## src/rtl/control_comparador_serial_pkg.sv

```systemverilog
// Shared codes for the bit-serial comparator: PQ cell encoding, FSM states
// and the one-hot decode of a final PQ pair into result flags.
package control_comparador_serial_pkg;

   localparam logic [1:0] PQ_IGUAL  = 2'b01;
   localparam logic [1:0] PQ_MAYOR  = 2'b10;
   localparam logic [1:0] PQ_MENOR  = 2'b00;
   localparam logic [1:0] PQ_ILEGAL = 2'b11;

   typedef enum logic [1:0] {
      S_IDLE    = 2'd0,
      S_COMPARE = 2'd1,
      S_DONE    = 2'd2
   } state_t;

   typedef struct packed {
      logic mayor;
      logic menor;
      logic igual;
      logic error;
   } flags_t;

   function automatic flags_t decode_pq(input logic [1:0] pq);
      flags_t f;
      f = '0;
      case (pq)
         PQ_MAYOR:  f.mayor = 1'b1;
         PQ_MENOR:  f.menor = 1'b1;
         PQ_IGUAL:  f.igual = 1'b1;
         PQ_ILEGAL: f.error = 1'b1;
      endcase
      return f;
   endfunction

endpackage

```

## src/rtl/celdaTipica.sv

```systemverilog
// Typical comparator cell: next P,Q from present p,q and one bit pair.
// 01 resolves on the first differing bit; 10 and 00 are absorbing; 11 stays 11.
module celdaTipica (
   input  logic p,
   input  logic q,
   input  logic Ai,
   input  logic Bi,
   output logic P,
   output logic Q
);

   assign P = p | (q & Ai & ~Bi);
   assign Q = q & (p | ~(Ai ^ Bi));

endmodule

```

## src/rtl/control_comparador_serial.sv

```systemverilog
// Bit-serial magnitude comparator: one celdaTipica walks the operands MSB first,
// stops as soon as the result is decided and reports it with a done pulse.
module control_comparador_serial
   import control_comparador_serial_pkg::*;
#(
   parameter int N = 8
) (
   input  logic         clk,
   input  logic         reset_n,
   input  logic         start,
   input  logic [N-1:0] a,
   input  logic [N-1:0] b,
   output logic         busy,
   output logic         done,
   output logic         mayor,
   output logic         menor,
   output logic         igual,
   output logic         error
);

   localparam int IDX_W = $clog2(N);
   localparam logic [IDX_W-1:0] IDX_MSB = IDX_W'(N - 1);

   state_t           state_q;
   logic [N-1:0]     a_q, b_q;
   logic [1:0]       pq_q;
   logic [1:0]       pq_d;
   logic [IDX_W-1:0] idx_q;
   logic             armed_q;

   celdaTipica u_celda (
      .p  (pq_q[1]),
      .q  (pq_q[0]),
      .Ai (a_q[idx_q]),
      .Bi (b_q[idx_q]),
      .P  (pq_d[1]),
      .Q  (pq_d[0])
   );

   // NOTE: all state uses non-blocking assignments so every flop samples the
   // pre-edge values; blocking here would let idx/pq updates race the cell.
   always_ff @(posedge clk or negedge reset_n) begin
      if (!reset_n) begin
         // NOTE: operand registers are reset too; they are few bits and a
         // defined value keeps the cell inputs free of X after reset.
         state_q <= S_IDLE;
         a_q     <= '0;
         b_q     <= '0;
         pq_q    <= PQ_IGUAL;
         idx_q   <= '0;
         armed_q <= 1'b0;
         busy    <= 1'b0;
         done    <= 1'b0;
         mayor   <= 1'b0;
         menor   <= 1'b0;
         igual   <= 1'b0;
         error   <= 1'b0;
      end else begin
         // armed_q masks the first edge after reset release, so a start
         // present while reset deasserts is never taken.
         armed_q <= 1'b1;
         done    <= 1'b0;
         case (state_q)
            S_IDLE: begin
               if (start && armed_q) begin
                  a_q     <= a;
                  b_q     <= b;
                  pq_q    <= PQ_IGUAL;
                  idx_q   <= IDX_MSB;
                  busy    <= 1'b1;
                  state_q <= S_COMPARE;
               end
            end
            S_COMPARE: begin
               pq_q <= pq_d;
               if (pq_d != PQ_IGUAL || idx_q == '0) begin
                  {mayor, menor, igual, error} <= decode_pq(pq_d);
                  done    <= 1'b1;
                  busy    <= 1'b0;
                  state_q <= S_DONE;
               end else begin
                  idx_q <= idx_q - 1'b1;
               end
            end
            S_DONE: begin
               if (start) begin
                  a_q     <= a;
                  b_q     <= b;
                  pq_q    <= PQ_IGUAL;
                  idx_q   <= IDX_MSB;
                  busy    <= 1'b1;
                  state_q <= S_COMPARE;
               end else begin
                  state_q <= S_IDLE;
               end
            end
            default: state_q <= S_IDLE;
         endcase
      end
   end

endmodule

```

## config.mk

```make
export PLATFORM = ihp-sg13g2
export DESIGN_NAME = control_comparador_serial
export DESIGN_NICKNAME = d
export VERILOG_FILES = /design/src/rtl/control_comparador_serial_pkg.sv /design/src/rtl/celdaTipica.sv /design/src/rtl/control_comparador_serial.sv
export SDC_FILE = /design/constraint.sdc
export NUM_CORES = 1
export LEC_CHECK = 0
export ABC_AREA = 1
export ABC_CLOCK_PERIOD_IN_PS = 1500
export BUFFER_PORTS_ARGS = -buffer_cell sg13g2_buf_2
export CAP_MARGIN = 25
export CORE_MARGIN = 24
export CORE_UTILIZATION = 56
export CTS_CLUSTER_DIAMETER = 60
export DETAILED_ROUTE_END_ITERATION = 10
export PLACE_DENSITY_LB_ADDON = 0.05
export SYNTH_ARGS = -nofsm -noshare
export SYNTH_HDL_FRONTEND = slang
export SYNTH_SLANG_ARGS = --single-unit
```

## constraint.sdc

```tcl
create_clock -name clk -period 1.5 [get_ports clk]
set_input_delay 0.3 -clock clk [delete_from_list [all_inputs] [get_ports clk]]
set_output_delay 0.3 -clock clk [all_outputs]
set_load 0.005 [all_outputs]
```

==> results_dict.tcl <==
set metrics [dict create \
    viasPerCell 5.576 \
    rsz0062_at_grt "no" \
    io_pins 25 \
    synthMuxAreaShare_pct 6.527 \
    ant_nets 0 \
    grt_pass1_wl_mm 7.178 \
    critPathLaunchType "flip-flop" \
    r2r_start "idx_q[2]$_DFFE_PN0P_" \
    drc 0 \
    slew_violations 0 \
    critPathMostFrequentCell "nand2_2" \
    grt_use_total_pct 4.752 \
    die_area_um2 14030 \
    maxSlewHeadroom_pct 89.59 \
    drt_iter0_drc 33 \
    wl_metal4_um 45 \
    yosysWarnings 1 \
    finalCritPeriodShare_pct 91.07 \
    grt_overflow 0 \
    first_pass_iters 4 \
    finalSetupViolCount 0 \
    cts_sinks 30 \
    fin_skew_ns 0.004311 \
    wl_metal3_mm 1.973 \
    die_w_um 118.5 \
    cts.htree.levels 3 \
    hpwl_mm 3.577 \
    syn-num-nets 183 \
    initial_core_util_pct 61.72 \
    die_h_um 118.5 \
    reg2reg_to "mayor$_DFFE_PN0P_" \
    insertion_delay_ns 0.21 \
    synth_comb_area_leader "simple AND/OR/NAND/NOR gates" \
    synth_ff_type "dfrbpq_1" \
    cts_tree "built" \
    area_growth_pct 11.29 \
    wl_per_cell_um 21.98 \
    num_vias 1143 \
    rrSetupSlack_ns 0.13 \
    ys_types 24 \
    antennaDiodeCount 0 \
    period_needed_ns 1.366 \
    drv_fanout 0 \
    fmax_mhz 732.0 \
    syn_area_um2 2780 \
    seq_area_frac_synth_pct 52.87 \
    drt-total-wl_mm 4.506 \
    crit_type "reg2reg" \
    clk_pin_slew_ns 0.04 \
    synth_compound_area_share_pct 7.898 \
    port-buffer-count 24 \
    taps 0 \
    hold_start "b[3]" \
    crit_required_ns 1.58 \
    slowest_delay_ns 0.18 \
    end_kind "flip-flop" \
    outcome "finished clean" \
    synth-simple-area-share_pct 23.11 \
    synth_xor_area_share_pct 0 \
    fin_setup_tns_ns 0 \
    cp.depth 14 \
    core_area_um2 4503 \
    hold_depth 3 \
    placement_rows 17 \
    worstHoldEndpoint "b_q[3]$_DFFE_PN0P_" \
    cts_root_buf "buf_4" \
    tightestPinTransition_ns 0.2610 \
    ctsResizeCount 0 \
    synthCells 164 \
    critPathArrivalTime_ns 1.44 \
    syn_avg_cell_area_um2 16.95 \
    critPathMaxFanout 7 \
    cts_setup_buffers 0 \
    grt_max_degree 9 \
    setup.worst_path.start "idx_q[2]$_DFFE_PN0P_" \
    final_layout_size_suffix_gt1_share_pct 28.78 \
    final_common_cell "nand2_1" \
    hold_buffers 0 \
    post-route-util_pct 68.69 \
    crit_path_top_delay_cell "dfrbpq_1" \
    mostFrequentLayoutCells "nand2_1 (31), dfrbpq_1 (30), buf_2 (26)" \
    fin_nets 224 \
    path_buf_inv 4 \
    critical_path.top_delay_family "simple AND/OR/NAND/NOR gates" \
    gp_congestion 0.4976 \
    finalHoldViolations 0 \
    wl_metal2_mm 2.487 \
    hold_class "in2reg" \
    crit_chain "buf_2 > inv_4 > nand2_1 > nand3_1 > nand2_2 > nand2_2 > nand2_2 > inv_2 > nand2_2 > nand4_1 > nand2_2 > buf_1 > nand2_1 > o21ai_1" \
    clock_path_buffers 2 \
    reg2reg_depth 14 \
    antenna_found_initial 0 \
    cts_buffers 9 \
    ys_ff_latch 30 \
    maxCapViolations 0 \
    grt_pass1_vias 1184 \
]
==> routing by layer <==
| metal | part of all wire [%] | track usage (%) | vias to the layer above |
|---|---|---|---|
| Metal5 | 0 | 0 | - |
| Metal4 | 1.0 | 0 | 0 |
| Metal3 | 44 | 7.348 | 9 |
| Metal2 | 55 | 12.22 | 511 |
| Metal1 | - | - | 623 |
==> final cells by class <==
class	instances	area (um^2)
Multi-Input combinational cell	107	1043
Clock inverter	2	10.89
Sequential cell	30	1470
Clock buffer	9	130.6
Timing Repair Buffer	36	308.4
Tie cell	1	7.258
Inverter	20	123.4
Fill cell	227	1410
==> tightest hold or removal path: stages <==
cell	delay, ns
buf_2	0.05
nor2_1	0.03
a21oi_1	0.03
==> synth_stat cells, types with 2 or more instances <==
library cell	instances	area (um^2)
a21oi_1	11	99.79
a21oi_2	2	29.03
buf_1	3	21.77
buf_16	2	90.72
dfrbpq_1	30	1470
inv_1	16	87.09
inv_2	2	14.52
inv_4	2	21.77
mux2_1	10	181.4
nand2_1	31	225.0
nand2_2	13	141.5
nand2b_1	3	27.22
nand2b_2	2	29.03
nand3_1	6	54.43
nor2_1	12	87.09
nor2b_2	2	25.40
o21ai_1	10	90.72
==> how the worst max path moves through the flow <==
stage | endpoint | slack (ns)
floorplan | idx_q[0]$_DFFE_PN0P_ | 0.34
global route | mayor$_DFFE_PN0P_ | 0.003
finish | mayor$_DFFE_PN0P_ | 0.13
CTS | mayor$_DFFE_PN0P_ | 0.08
detailed placement | mayor$_DFFE_PN0P_ | 0.09
global placement | menor$_DFFE_PN0P_ | 0.20
==> registers in the layout, summed over array words and instances, names as in the netlist <==
register,count
mayor,1
armed_q,1
error,1
done,1
menor,1
idx_q,3
igual,1
pq_q,2
b_q,8
a_q,8
busy,1
state_q,2
==> logic make-up after synthesis <==
logic type / count (synthesis)
muxes: 10
AOI/OAI and AO/OA: 23
other: 1
buffers and inverters: 26
and+or+nand+nor: 74
DFF: 30
==> per-stage QoR <==
stage	area (um^2)	std cells	worst slack (ns)	hold WS (ns)
after floorplan	2780	164	0.3405	0.2688
after global placement	2948	194	0.1986	0.2792
after detailed placement	2948	194	0.09381	0.2814
after CTS	3090	205	0.07882	0.2615
after global routing	3094	205	0.002508	0.2541
final	3094	205	0.1339	0.2665
Power is left out: the tool's default activity adds up to more than one toggle a clock period on the data nets, which glitch-free logic cannot reach.
